===== src/rtl/dotp_job_controller.sv =====
// dotp_job_controller
//
// Job sequencer for the dot-product engine. It owns the address/write port
// of the shared 16x8 operand memory: it streams 16 host bytes into it
// (A at 0..7, B at 8..15), pulses the engine's start, hands the address
// port to the engine while it runs, watches for completion with a timeout,
// and hands the 8-bit result back to the host.
//
// Ports
//   clk, rst         clock (rising edge), asynchronous active-high reset
//   soft_clr         synchronous abort of a load or a pending result
//                    (ignored while the engine is being started or is running)
//   in_valid/in_ready/in_data     host operand byte stream
//   res_valid/res_ready/res_data  result handshake; res_err marks a timeout
//   busy             high whenever the controller is not idle
//   job_count        completed jobs (timed-out ones included), wraps at 256
//   mem_addr/mem_wr/mem_wdata     operand memory port
//   eng_start        one-cycle start pulse to the engine
//   eng_mem_addr     engine address, routed to mem_addr while it runs
//   eng_mem_wr       engine write request, never forwarded
//   eng_done/eng_result           engine completion pulse and result

module dotp_job_controller #(
  parameter int TIMEOUT_CYCLES = 64,
  parameter int CNT_W          = 7
) (
  input  logic       clk,
  input  logic       rst,
  input  logic       soft_clr,
  input  logic       in_valid,
  input  logic [7:0] in_data,
  output logic       in_ready,
  output logic       res_valid,
  output logic [7:0] res_data,
  output logic       res_err,
  input  logic       res_ready,
  output logic       busy,
  output logic [7:0] job_count,
  output logic [3:0] mem_addr,
  output logic       mem_wr,
  output logic [7:0] mem_wdata,
  output logic       eng_start,
  input  logic [3:0] eng_mem_addr,
  input  logic       eng_mem_wr,
  input  logic       eng_done,
  input  logic [7:0] eng_result
);

  typedef enum logic [2:0] {
    IDLE  = 3'd0,
    LOAD  = 3'd1,
    START = 3'd2,
    RUN   = 3'd3,
    HOLD  = 3'd4
  } state_t;

  state_t           state;
  logic [3:0]       byte_cnt;
  logic [CNT_W-1:0] cyc_cnt;
  logic [3:0]       wr_addr;
  logic             wr_en;
  logic             accept;
  logic             timeout_hit;

  // The engine may request writes, but operands are read-only to it.
  logic unused_eng_mem_wr;
  assign unused_eng_mem_wr = eng_mem_wr;

  // in_ready is only ever high in IDLE/LOAD, so it alone qualifies a beat.
  // An abort in the same cycle takes priority over the beat.
  assign accept      = in_valid & in_ready & ~soft_clr;
  assign timeout_hit = (cyc_cnt == CNT_W'(TIMEOUT_CYCLES - 1));

  // While the engine runs it owns the address port; the registered write
  // path is masked so nothing reaches the memory on its behalf.
  assign mem_addr = (state == RUN) ? eng_mem_addr : wr_addr;
  assign mem_wr   = wr_en & (state != RUN);

  always_ff @(posedge clk or posedge rst) begin
    if (rst) begin
      state     <= IDLE;
      byte_cnt  <= 4'd0;
      cyc_cnt   <= '0;
      wr_addr   <= 4'd0;
      wr_en     <= 1'b0;
      mem_wdata <= 8'd0;
      in_ready  <= 1'b0;
      res_valid <= 1'b0;
      res_data  <= 8'd0;
      res_err   <= 1'b0;
      busy      <= 1'b0;
      job_count <= 8'd0;
      eng_start <= 1'b0;
    end else begin
      // Single-cycle strobes.
      wr_en     <= 1'b0;
      eng_start <= 1'b0;

      case (state)
        // ---- operand load: IDLE takes byte 0, LOAD takes bytes 1..15 ----
        IDLE, LOAD: begin
          if (soft_clr) begin
            state     <= IDLE;
            byte_cnt  <= 4'd0;
            res_valid <= 1'b0;
            res_err   <= 1'b0;
            in_ready  <= 1'b1;
            busy      <= 1'b0;
          end else begin
            // Also raises in_ready on the first cycle after reset.
            in_ready <= 1'b1;
            if (accept) begin
              wr_en     <= 1'b1;
              wr_addr   <= byte_cnt;
              mem_wdata <= in_data;
              byte_cnt  <= byte_cnt + 4'd1;
              busy      <= 1'b1;
              if (byte_cnt == 4'd15) begin
                // Last byte: stop accepting and start the engine while the
                // final write lands.
                state     <= START;
                in_ready  <= 1'b0;
                eng_start <= 1'b1;
              end else begin
                state <= LOAD;
              end
            end
          end
        end

        // ---- start cycle: byte 15 is written, engine sees eng_start ----
        START: begin
          state   <= RUN;
          cyc_cnt <= '0;
        end

        // ---- engine running: wait for done or time out ----
        RUN: begin
          cyc_cnt <= cyc_cnt + 1'b1;
          if (eng_done) begin
            // Completion wins even on the timeout cycle.
            res_data  <= eng_result;
            res_err   <= 1'b0;
            res_valid <= 1'b1;
            job_count <= job_count + 8'd1;
            state     <= HOLD;
          end else if (timeout_hit) begin
            res_data  <= 8'd0;
            res_err   <= 1'b1;
            res_valid <= 1'b1;
            job_count <= job_count + 8'd1;
            state     <= HOLD;
          end
        end

        // ---- result held until the host takes it ----
        HOLD: begin
          if (soft_clr) begin
            state     <= IDLE;
            byte_cnt  <= 4'd0;
            res_valid <= 1'b0;
            res_err   <= 1'b0;
            in_ready  <= 1'b1;
            busy      <= 1'b0;
          end else if (res_valid && res_ready) begin
            state     <= IDLE;
            byte_cnt  <= 4'd0;
            res_valid <= 1'b0;
            res_err   <= 1'b0;
            in_ready  <= 1'b1;
            busy      <= 1'b0;
          end
        end

        default: begin
          state    <= IDLE;
          byte_cnt <= 4'd0;
          in_ready <= 1'b1;
          busy     <= 1'b0;
        end
      endcase
    end
  end

endmodule


===== config.mk =====
export PLATFORM = asap7
export DESIGN_NAME = dotp_job_controller
export DESIGN_NICKNAME = d
export VERILOG_FILES = /design/src/rtl/dotp_job_controller.sv
export SDC_FILE = /design/constraint.sdc
export NUM_CORES = 1
export LEC_CHECK = 0
export BUFFER_PORTS_ARGS = -buffer_cell BUFx2_ASAP7_75t_R
export CAP_MARGIN = 0
export CORE_ASPECT_RATIO = 0.9
export CORE_MARGIN = 1.2
export CORE_UTILIZATION = 35
export CORNER = TC
export DETAILED_ROUTE_END_ITERATION = 6
export GPL_TIMING_DRIVEN = 0
export SYNTH_ARGS = -nofsm -noshare
export SYNTH_HDL_FRONTEND = slang
export SYNTH_SLANG_ARGS = --single-unit

===== constraint.sdc =====
# times in ps, capacitances in fF
create_clock -name clk -period 382 [get_ports clk]
set_clock_uncertainty 15 [all_clocks]
set_input_delay 76.4 -clock clk [delete_from_list [all_inputs] [get_ports clk]]
set_output_delay 76.4 -clock clk [all_outputs]
set_load 5 [all_outputs]

# Yosys cells after proc, flatten, opt, wreduce, memory -nomap -nowiden
# Index checks and enable logic that the tools add are counted.
dict set report word_totals {
  reg_bits 48
  inputBits 27
  output_inout_bits 34
  elab_cells 88
}
dict set report op_classes {
  addsub 3
  eq_ne 11
  n_mux 43
  bitwise_logic 5
  n_reduce_logical 13
}
# op count
set ops {}
lappend ops {{8-bit two-way mux} 4}
lappend ops {{1-bit two-way mux} 20}
lappend ops {{4-bit two-way mux} 5}
lappend ops {{3-bit two-way mux} 6}
lappend ops {{7-bit case mux with 2 select lines} 1}
lappend ops {{1-bit case mux with 3 select lines} 4}
lappend ops {{3-bit case mux with 4 select lines} 1}
lappend ops {{4-bit case mux with 3 select lines} 1}
lappend ops {{3-bit inequality test (second input constant)} 3}
lappend ops {{3-bit AND reduction} 3}
lappend ops {{8-bit by 1-bit adder with 8-bit output (second input constant)} 1}
lappend ops {{7-bit by 1-bit adder with 7-bit output (second input constant)} 1}
lappend ops {{7-bit by 6-bit equality test with 1-bit output (second input constant)} 1}
lappend ops {{3-bit by 2-bit equality test with 1-bit output (second input constant)} 2}
lappend ops {{4-bit by 1-bit adder with 4-bit output (second input constant)} 1}
lappend ops {{4-bit equality test (second input constant)} 1}
lappend ops {{2-bit AND reduction} 2}
lappend ops {{4-bit AND reduction} 1}
lappend ops {{2-bit nonzero test} 2}
lappend ops {{2-bit OR reduction} 2}
lappend ops {{1-bit AND} 3}
lappend ops {{3-bit by 1-bit equality test with 1-bit output (second input constant)} 1}
lappend ops {{3-bit equality test (second input constant)} 1}
lappend ops {{3-bit zero test} 1}
lappend ops {{6 further kinds} 7}

# Logic depth before layout (Yosys ltp)
# Gate-level depths: netlist of run 1.
dict set report depth {
  ltp_word 5
  depth_mapped 7
  depth_no_buf 5
}

# Least setup slack after synthesis of run 1
# OpenSTA, ideal clock, no wires.
dict set report synth_timing {
  kind {register -> register}
  from {reg cyc_cnt[1]}
  to {reg job_count[7]}
  setup_time_ps 28.0
  arrival_ps 291.5
  required_time_ps 339.0
  setup_slack_ps 47.5
  stages_incl_launch_ff 6
  path_buffers 0
  period_less_slack_ps 334.5
  cell_sequence {DFFASRHQNx1 > OR5x1 > OA31x2 > OR5x1 > OR5x1 > XNOR2x1}
}
dict set report synth_between {
  elab_chain_len 3
}
# item line_no
set synth_rtl {}
lappend synth_rtl {{from (decl)} 59} ;# logic [CNT_W-1:0] cyc_cnt;
lappend synth_rtl {{from (signal assigned)} 139} ;# cyc_cnt <= cyc_cnt + 1'b1;
lappend synth_rtl {{7-bit by 6-bit equality test with 1-bit output} 72} ;# assign timeout_hit = (cyc_cnt == CNT_W'(TIMEOUT_CYCLES - 1));
lappend synth_rtl {{2-bit nonzero test (no source line)} --}
lappend synth_rtl {{2-bit AND reduction (no source line)} --}
lappend synth_rtl {{to (signal assigned)} 145} ;# job_count <= job_count + 8'd1;
lappend synth_rtl {{to (signal assigned)} 151} ;# job_count <= job_count + 8'd1;
lappend synth_rtl {{to (decl)} 38} ;# output logic [7:0] job_count,
# No other way between the ends.
# A chain may end at the register's enable or synchronous reset.

# Final worst setup path of run 1
dict set report layout_timing {
  from {reg state[2]}
  to {out mem_addr[1]}
}
dict set report layout_between {
  elab_chain_len 2
}
# item line_no
set layout_rtl {}
lappend layout_rtl {{from (decl)} 57} ;# state_t state;
lappend layout_rtl {{from (signal assigned)} 81} ;# state <= IDLE;
lappend layout_rtl {{from (signal assigned)} 103} ;# state <= IDLE;
lappend layout_rtl {{from (signal assigned)} 121} ;# state <= START;
lappend layout_rtl {{3-bit by 2-bit equality test with 1-bit output} 76} ;# assign mem_addr = (state == RUN) ? eng_mem_addr : wr_addr;
lappend layout_rtl {{4-bit two-way mux} 76}
lappend layout_rtl {{to (decl)} 39} ;# output logic [3:0] mem_addr,
# No other way between the ends.

==> impl_metrics.env, run 1 <==
export IMPL_async_flop_share_pct=100.0
export IMPL_dpl_cell_count=405
export IMPL_setup_tns_ps=0
export IMPL_cts_buffer_depth=2
export IMPL_crit_path_start_kind="flip-flop"
export IMPL_fp_coreArea_sq_um=94.68
export IMPL_ys_top_cells_by_count="DFFASRHQNx1 (48), INVx1 (47), OA21x2 (19)"
export IMPL_die_w_um=12.79
export IMPL_dp_slack_ps=18.55
export IMPL_synthTopCellsByArea="DFFASRHQNx1 (53%), INVx1 (6.0%), OA21x2 (5.7%)"
export IMPL_grt_max_degree=26
export IMPL_outcome="finished clean"
export IMPL_cts_root_buf="BUFx2"
export IMPL_ant_nets=0
export IMPL_leakage_uw=0.03273
export IMPL_synthCells=231
export IMPL_yosysTopAreaCell="DFFASRHQNx1"
export IMPL_drtIter0Drc=93
export IMPL_synth_seq_cells=48
export IMPL_synth_top_area_share_pct=53.47
export IMPL_fmax_mhz=2700
export IMPL_cts_sinks=48
export IMPL_avgViaCountPerCell=5.993
export IMPL_n_antenna_cell=0
export IMPL_setup_worst_path_class="reg2out"
export IMPL_yosysSeqAreaShare_pct=53.47
export IMPL_grt_pass1_wl_um=1110
export IMPL_nNetsFinal=381
export IMPL_portBuffers=58
export IMPL_drive_gt1_share_pct=36.83
export IMPL_ir_drop_uv=1644
export IMPL_rows=34
export IMPL_wl_per_cell_um=1.644
export IMPL_grt_overflow_total=0
export IMPL_grt_pass1_vias=2363
export IMPL_synth_flop_cell="DFFASRHQNx1"
export IMPL_synth_area_sq_um=34.03
export IMPL_worstPathMaxFanout=10
export IMPL_setup_viol=0
export IMPL_start_util_pct=35.94
export IMPL_grtUsageTotal_pct=5.632
export IMPL_design_die_area_sq_um=150.4
export IMPL_cts_tree="done"
export IMPL_drcViolationCount=0
export IMPL_yosys_warnings=1
export IMPL_drt_wl_total_um=692
export IMPL_hold_violations=0
export IMPL_dr_pass1_iters=3
export IMPL_place_hpwl_um=502.5
export IMPL_drv_cap=0
export IMPL_clkLatencyLatePin_ps=57
export IMPL_tightest_slew_ps=115.3
export IMPL_die_h_um=11.75
export IMPL_syn_area_per_cell_sq_um=0.1473
export IMPL_layout_setup_ws_ps=11.64
export IMPL_vias=2523
export IMPL_relSlewSlack_pct=63.98
export IMPL_hp_class="in2reg"
export IMPL_arrival_ps=279
export IMPL_gp_congestion=0.5498
export IMPL_layout_cells_non_filler=421
export IMPL_critPathCaptureType="output port"
export IMPL_final_fill_count=526
export IMPL_layout_area_overhead_vs_synth_pct=29.86
export IMPL_cp_required_ps=291
export IMPL_ios=61
export IMPL_numCtsBuffers=5
export IMPL_powerDensity_nw_per_um2=5574
export IMPL_post_route_period_util_pct=96.95
export IMPL_path_clk_slew_ps=41
export IMPL_htree_num_levels=2
export IMPL_synth_most_common_cell="DFFASRHQNx1"
export IMPL_slew_violations=0
export IMPL_holdWs_ps=20.06
export IMPL_synth_cell_types=27
export IMPL_min_period_ps=370.4
-- timing repair --
action,CTS,global route
resized for setup,8,4
setup endpoints to repair,5,5
hold buffers,0,0
pin swaps,0,1
setup buffers,4,6
cloned,0,0
-- final timing paths --
path / slack [ps] / endpoint / cells past startpoint / start
worst max-delay path: 12 / mem_addr[1] / 7 / state[2]
worst min-delay path: 20 / res_data[6] / 2 / eng_result[6]
max in group asynchronous: 249 / cyc_cnt[3] / 3 / rst
min in group asynchronous: 21 / mem_wdata[6] / 2 / rst
worst max register to register: 27 / job_count[7] / 5 / cyc_cnt[1]
worst min register to register: 41 / busy / 1 / busy
-- cell type report --
cell class | count | area (sq um) | area share [%]
buffer | 10 | 0.9477 | 2.145
multi-input combinational | 125 | 12.99 | 29.40
clock inverter | 1 | 0.07290 | 0.1650
inverter | 47 | 2.100 | 4.751
timing repair buffer | 69 | 5.438 | 12.31
tie | 48 | 2.100 | 4.751
clock buffer | 5 | 0.3645 | 0.8248
tap | 68 | 1.983 | 4.487
sequential | 48 | 18.20 | 41.17
-- sequential cells by signal, summed over array words and instances, names as in the netlist, 3 cells and up --
register	cells
byte_cnt	4
res_data	8
state	3
cyc_cnt	7
mem_wdata	8
wr_addr	4
job_count	8
-- critical path, cell delays in order, from the launching register on --
cell and delay, ps:
DFFASRHQNx1 63, BUFx3 23, INVx1 15, OR3x1 38, BUFx6f 26, NAND2x1 12
OA21x2 23, BUFx3 22
-- per-stage QoR --
step,instance area (sq um),power [uW],utilization (%)
detailed placement,42.63,189.5,45.03
global route,44.19,256.4,46.67
global placement,42.30,188.3,44.67
CTS,43.57,247.1,46.01
finish,44.19,246.3,46.67
floorplan,36.09,172.5,-
-- cells by family (layout without fill, tap and decap cells) --
family                 after synthesis  count (layout)  share of synthesized area, %
AO/OA/AOI/OAI                       58              58                         18.72
XOR/XNOR                             8               8                         3.813
buffers and inverters               57             132                         8.226
flip-flops                          48              48                         53.47
other                                1              48                        0.1285
AND/OR/NAND/NOR                     59              59                         15.64
-- report_power, final --
part	internal [uW]	switching, uW	leakage (uW)
registers	116	6.13	0.00803
clock network	14.6	44.1	0.000418
logic	27.7	37.8	0.0243
total	158	88.0	0.0327
-- cells in the final DEF, fill, tap and decap left out --
cell type / Yosys / routed
INVx1: 47 / 44
NAND2x1: 13 / 13
INVx3: 0 / 1
BUFx6f: 0 / 2
OR2x2: 7 / 7
NOR2x1: 9 / 9
OA31x2: 1 / 1
OA21x2: 19 / 19
INVx2: 0 / 3
AOI21x1: 2 / 2
AND5x1: 1 / 1
AO32x1: 11 / 11
DFFASRHQNx1: 48 / 48
AO21x1: 13 / 13
OR3x1: 14 / 14
AO22x1: 1 / 1
OR4x1: 3 / 3
OA222x2: 1 / 1
BUFx16f: 0 / 1
OR5x1: 3 / 3
BUFx4f: 0 / 1
OAI22x1: 1 / 1
OA211x2: 2 / 2
XNOR2x2: 7 / 7
TIEHIx1: 1 / 48
AND2x2: 5 / 5
BUFx3: 1 / 13
AND3x1: 4 / 4
OAI21x1: 6 / 6
XNOR2x1: 1 / 1
AOI211x1: 1 / 1
BUFx2: 9 / 67
-- layer usage --
metal / track usage [%] / wire (um) / part of all wire (%) / vias to the layer above
M2: 13.07 / 294 / 42 / 1410
M5: 1.955 / 31 / 4.5 / 0
M4: 2.051 / 50 / 7.2 / 34
M3: 10.58 / 316 / 46 / 125
M1: - / - / - / 954
M7: 0 / 0 / 0 / -
M6: 0 / 0 / 0 / 0
Note: power is estimated with default switching activity, not from simulation.
==> run 2, diff against run 1 <==
--- a/config.mk
+++ b/config.mk
@@ -11,6 +11,7 @@
 export CORE_MARGIN = 1.2
 export CORE_UTILIZATION = 35
 export CORNER = TC
+export CTS_BUF_LIST = BUFx8_ASAP7_75t_R
 export DETAILED_ROUTE_END_ITERATION = 6
 export GPL_TIMING_DRIVEN = 0
 export SYNTH_ARGS = -nofsm -noshare
==> run 2 against run 1 <==
Effect of this change: sequential power about the same; critical path depth stayed put; via count shrank 1.3%; sequential share of layout area grew 0.30 points; utilization down 0.34 points; sequential cell count did not move; die area unchanged; critical path type unchanged; largest power group unchanged; highest routed layer unchanged.
==> impl_metrics.env, run 2 (synthesis gave the netlist of run 1 again) <==
export IMPL_outcome="finished clean"
export IMPL_crit_path_start_kind="flip-flop"
export IMPL_finalPower_uw=278.7
export IMPL_reg_top3="job_count (8), mem_wdata (8), res_data (8)"
export IMPL_switching_share_pct=32.05
export IMPL_htree_num_levels=2
export IMPL_cts_sinks=48
export IMPL_grt_overflow_total=0
export IMPL_min_period_ps=371.1
export IMPL_portBuffers=58
export IMPL_rr_worst_depth=5
export IMPL_finalInstanceArea_sq_um=43.87
export IMPL_drt_wl_total_um=669
export IMPL_wl_per_cell_um=1.620
export IMPL_critPathCaptureType="output port"
export IMPL_seqCellArea_sq_um=18.20
export IMPL_dp_slack_ps=18.55
export IMPL_layout_area_overhead_vs_synth_pct=28.92
export IMPL_ios=61
export IMPL_cts_root_buf="BUFx8"
export IMPL_cts_buffer_depth=2
export IMPL_rows=34
export IMPL_placed_cell_area_sq_um=42.63
export IMPL_worstPathMaxFanout=10
export IMPL_slew_violations=0
export IMPL_drive_gt1_share_pct=35.36
export IMPL_cp_required_ps=291
export IMPL_relSlewSlack_pct=63.48
export IMPL_post_route_period_util_pct=97.14
export IMPL_fmax_mhz=2695
export IMPL_final_fill_count=518
export IMPL_cts_tree="done"
export IMPL_vias=2490
export IMPL_nNetsFinal=373
export IMPL_path_clk_slew_ps=17
export IMPL_avgViaCountPerCell=6.029
export IMPL_grtUsageTotal_pct=5.506
export IMPL_hp_class="in2async"
export IMPL_drv_cap=0
export IMPL_numCtsBuffers=5
export IMPL_n_antenna_cell=0
export IMPL_arrival_ps=280
export IMPL_fp_coreArea_sq_um=94.68
export IMPL_grt_pass1_vias=2341
export IMPL_most_common_layout_cells="BUFx2 (63), DFFASRHQNx1 (48), TIEHIx1 (48)"
export IMPL_layout_commonest_cell="BUFx2"
export IMPL_multiInputGateArea_sq_um=12.99
export IMPL_setup_tns_ps=0
export IMPL_dr_pass1_iters=3
export IMPL_final_util_pct=46.34
export IMPL_place_hpwl_um=502.5
export IMPL_combPwrFrac_pct=22.8
export IMPL_ant_nets=0
export IMPL_clockPowerShare_pct=32.9
export IMPL_die_w_um=12.79
export IMPL_grt_max_degree=26
export IMPL_clkLatencyLatePin_ps=49
export IMPL_seq_power_share_pct=44.3
export IMPL_drtIter0Drc=78
export IMPL_die_h_um=11.75
export IMPL_design_die_area_sq_um=150.4
export IMPL_intPower_uw=189.4
export IMPL_start_util_pct=35.94
export IMPL_leakage_uw=0.03189
export IMPL_p_sw_uw=89.33
export IMPL_layout_setup_ws_ps=10.91
export IMPL_drcViolationCount=0
export IMPL_hold_violations=0
export IMPL_setup_viol=0
export IMPL_powerDensity_nw_per_um2=6353
export IMPL_grt_pass1_wl_um=1090
export IMPL_tightest_slew_ps=116.9
export IMPL_ir_drop_uv=2242
export IMPL_gp_congestion=0.5498
export IMPL_setup_worst_path_class="reg2out"
export IMPL_grt_setup_unrepaired="no"
## run 2: changes by cell type in the layout (fill, tap and decap cells not counted)
cell,previous run,this run
BUFx2,67,63
BUFx3,13,6
BUFx6f,2,0
BUFx8,0,5
## run 2: power groups by stage
stage | registers [uW] | logic, uW | clock network [uW]
after floorplan | 126 | 46.6 | 0
after CTS | 123 | 64.0 | 93.8
final | 123 | 63.6 | 91.8
after detailed placement | 127 | 63.0 | 0
after global placement | 127 | 61.7 | 0
after global routing | 124 | 67.2 | 97.6
## run 2: worst max-delay path: stages, from the launching register on
cell and delay, ps:
DFFASRHQNx1 56, BUFx3 27, INVx1 16, OR3x1 33, BUFx3 30, NAND2x1 15
OA21x2 23, BUFx2 27
## run 2: metal layers
layer / wire length [um] / vias to the layer above / global-route usage (%) / share of wire (%)
M1: - / 938 / - / -
M2: 285 / 1398 / 12.97 / 43
M3: 301 / 120 / 10.30 / 45
M4: 50 / 34 / 1.972 / 7.5
M5: 32 / 0 / 1.790 / 4.8
M6: 0 / 0 / 0 / 0
M7: 0 / - / 0 / 0
## run 2: timing repair
action,4_1_cts,5_1_grt
setup endpoints to repair,5,5
resized for setup,3,4
hold buffers,0,0
setup buffers,2,0
pin swaps,0,0
## run 2: layout make-up
cell class | instances | share of cell area [%]
sequential | 48 | 41.48
multi-input combinational | 125 | 29.61
timing repair buffer | 61 | 10.77
inverter | 47 | 4.786
tie | 48 | 4.786
tap | 68 | 4.520
clock buffer | 5 | 1.994
buffer | 10 | 1.894
clock inverter | 1 | 0.1662
## run 2: worst paths after layout
| path | to | slack (ps) | from |
|---|---|---|---|
| worst min register to register | busy | 42 | busy |
| worst max-delay path | mem_addr[1] | 11 | state[2] |
| min in group clk | res_data[6] | 34 | eng_result[6] |
| worst min-delay path | mem_wdata[6] | 34 | rst |
| worst max register to register | job_count[6] | 33 | cyc_cnt[1] |
| max in group asynchronous | state[0] | 239 | rst |
## run 2: through the flow
step,hold slack [ps],instances
after floorplan,40.23,278
after global placement,42.20,404
after detailed placement,42.96,405
after CTS,35.36,413
after global routing,35.04,413
final,34.05,413
==> run 3, diff against run 2 <==
==> constraint.sdc (replaced) <==
# times in ps, capacitances in fF
create_clock -name clk -period 346 [get_ports clk]
set_clock_uncertainty 15 [all_clocks]
set_input_delay 69.2 -clock clk [delete_from_list [all_inputs] [get_ports clk]]
set_output_delay 69.2 -clock clk [all_outputs]
set_load 5 [all_outputs]
==> run 3 against run 2 <==
Effect of this change: first-iteration DRC count shrank 22%; sequential share of layout area fell by 1.5 points; final cell count rose by 3.6%; die area did not move; design area rose by 3.7%; combinational power is 14% higher; critical path depth decreased by 1; utilization grew 1.7 points; sequential power is 11% higher; clock-buffer cell count unchanged; worst hold slack worse by 7.0 ps.
==> impl_metrics.env, run 3 (synthesis gave the netlist of run 1 again) <==
export IMPL_outcome="finished clean"
export IMPL_critPathCaptureType="flip-flop"
export IMPL_layout_area_overhead_vs_synth_pct=33.72
export IMPL_dr_pass1_iters=4
export IMPL_grt_busiest_layer="M2"
export IMPL_most_common_layout_cells="BUFx2 (60), DFFASRHQNx1 (48), TIEHIx1 (48)"
export IMPL_ant_nets=0
export IMPL_drive_gt1_share_pct=38.33
export IMPL_avgViaCountPerCell=5.888
export IMPL_cts_root_buf="BUFx8"
export IMPL_place_hpwl_um=502.5
export IMPL_leakage_uw=0.03580
export IMPL_cts_sinks=48
export IMPL_cp_common_cell="OR5x1"
export IMPL_rows=34
export IMPL_hold_violations=0
export IMPL_relSlewSlack_pct=63.30
export IMPL_drcViolationCount=0
export IMPL_min_period_ps=339.0
export IMPL_grt_overflow_total=0
export IMPL_fmax_mhz=2950
export IMPL_ir_drop_uv=2465
export IMPL_design_die_area_sq_um=150.4
export IMPL_slowest_delay_ps=61
export IMPL_powerDensity_nw_per_um2=6801
export IMPL_ios=61
export IMPL_combPwrFrac_pct=23.4
export IMPL_startpoint="cyc_cnt[0]"
export IMPL_setup_viol=0
export IMPL_finalPower_uw=309.5
export IMPL_cts_tree="done"
export IMPL_rr_startpoint="cyc_cnt[0]"
export IMPL_switching_share_pct=31.86
export IMPL_crit_slowest_cell="OR5x1"
export IMPL_grtUsagem3_pct=10.69
export IMPL_layout_cells_non_filler=428
export IMPL_regToRegSetupSlack_ps=7
export IMPL_htree_num_levels=2
export IMPL_slew_violations=0
export IMPL_drtIter0Drc=61
export IMPL_hold_buffers=0
export IMPL_worstPathMaxFanout=6
export IMPL_grtUsageTotal_pct=5.641
export IMPL_fp_coreArea_sq_um=94.68
export IMPL_crit_path_start_kind="flip-flop"
export IMPL_die_h_um=11.75
export IMPL_intPower_uw=210.8
export IMPL_hp_class="in2async"
export IMPL_portBuffers=58
export IMPL_dpl_cell_count=405
export IMPL_cp_required_ps=362
export IMPL_tightest_slew_ps=117.4
export IMPL_path_clk_slew_ps=17
export IMPL_grt_setup_unrepaired="yes"
export IMPL_finalInstanceArea_sq_um=45.50
export IMPL_seq_power_share_pct=44.0
export IMPL_path_delay_family="simple AND/OR/NAND/NOR gates"
export IMPL_numCtsBuffers=5
export IMPL_crit_chain="BUFx3 -> OR5x1 -> OA31x2 -> OR5x1 -> OR4x1 -> XNOR2x2"
export IMPL_wl_per_cell_um=1.607
export IMPL_clkLatencyLatePin_ps=49
export IMPL_setup_worst_path_class="reg2reg"
export IMPL_cp_num_buf_inv=1
export IMPL_nNetsFinal=388
export IMPL_drt_wl_total_um=688
export IMPL_reg_top3="job_count (8), mem_wdata (8), res_data (8)"
export IMPL_arrival_ps=356
export IMPL_p_sw_uw=98.59
export IMPL_die_w_um=12.79
export IMPL_grt_pass1_wl_um=1115
export IMPL_start_util_pct=35.94
export IMPL_clockPowerShare_pct=32.6
export IMPL_final_fill_count=521
export IMPL_n_antenna_cell=0
export IMPL_post_route_period_util_pct=97.99
export IMPL_vias=2520
export IMPL_grt_pass1_vias=2401
export IMPL_gp_congestion=0.5498
export IMPL_layout_commonest_cell="BUFx2"
export IMPL_m4_usage_pct=1.998
export IMPL_globalRoutem2Util_pct=13.04
export IMPL_grt_max_degree=26
export IMPL_placed_cell_area_sq_um=42.63
export IMPL_drv_cap=0
export IMPL_cts_buffer_depth=2
## run 3: cell types whose count changed in the layout (fill, tap and decap cells not counted)
cell     previous run  this run
BUFx4f              1         0
INVx2               3         4
BUFx2              63        60
BUFx3               6        22
BUFx12f             0         1
BUFx6f              0         2
INVx1              44        43
## run 3: power by group through the flow
stage,logic (uW),registers (uW),clock network [uW]
floorplan,51.5,139,0
global placement,68.1,140,0
detailed placement,69.5,140,0
CTS,71.9,136,104
global route,76.4,137,107
finish,72.3,136,101
## run 3: area by class of cell
type                    instances  area [sq um]  area share [%]
repair buffers                 76         6.080           13.36
multi-input cells             125         12.99           28.55
inverters                      47         2.114           4.646
clock buffers                   5        0.8748           1.922
plain buffers                  10         1.094           2.403
flip-flops and latches         48         18.20           39.99
tie cells                      48         2.100           4.614
well taps                      68         1.983           4.358
clock inverters                 1       0.07290          0.1602
## run 3: final timing paths
kind	endpoint	depth (start not counted)
setup / recovery	job_count[6]	6
max in group asynchronous	state[0]	3
hold reg to reg	busy	1
min in group clk	res_data[6]	2
setup reg to reg	job_count[6]	6
hold / removal	mem_wdata[6]	2
## run 3: per-layer routing
metal / routed length, um / part of all wire [%]
M6: 0 / 0
M7: 0 / 0
M4: 52 / 7.6
M2: 290 / 42
M3: 314 / 46
M5: 30 / 4.4
## run 3: repair_timing
item,4_1_cts,5_1_grt
gates resized for setup,11,6
pin swaps,0,5
setup buffers,9,8
setup endpoints to repair,7,7
## run 3: stage by stage
| step | worst slack [ps] | utilization [%] | hold WS, ps | setup TNS [ps] |
|---|---|---|---|---|
| 5_1_grt | -1.646 | 48.06 | 27.84 | -1.646 |
| 2_1_floorplan | 11.51 | - | 40.23 | 0 |
| 6_report | 6.967 | 48.06 | 27.01 | 0 |
| 3_3_place_gp | -12.25 | 44.67 | 42.20 | -43.52 |
| 3_5_place_dp | -10.25 | 45.03 | 42.96 | -35.77 |
| 4_1_cts | 0.1338 | 47.09 | 28.16 | 0 |
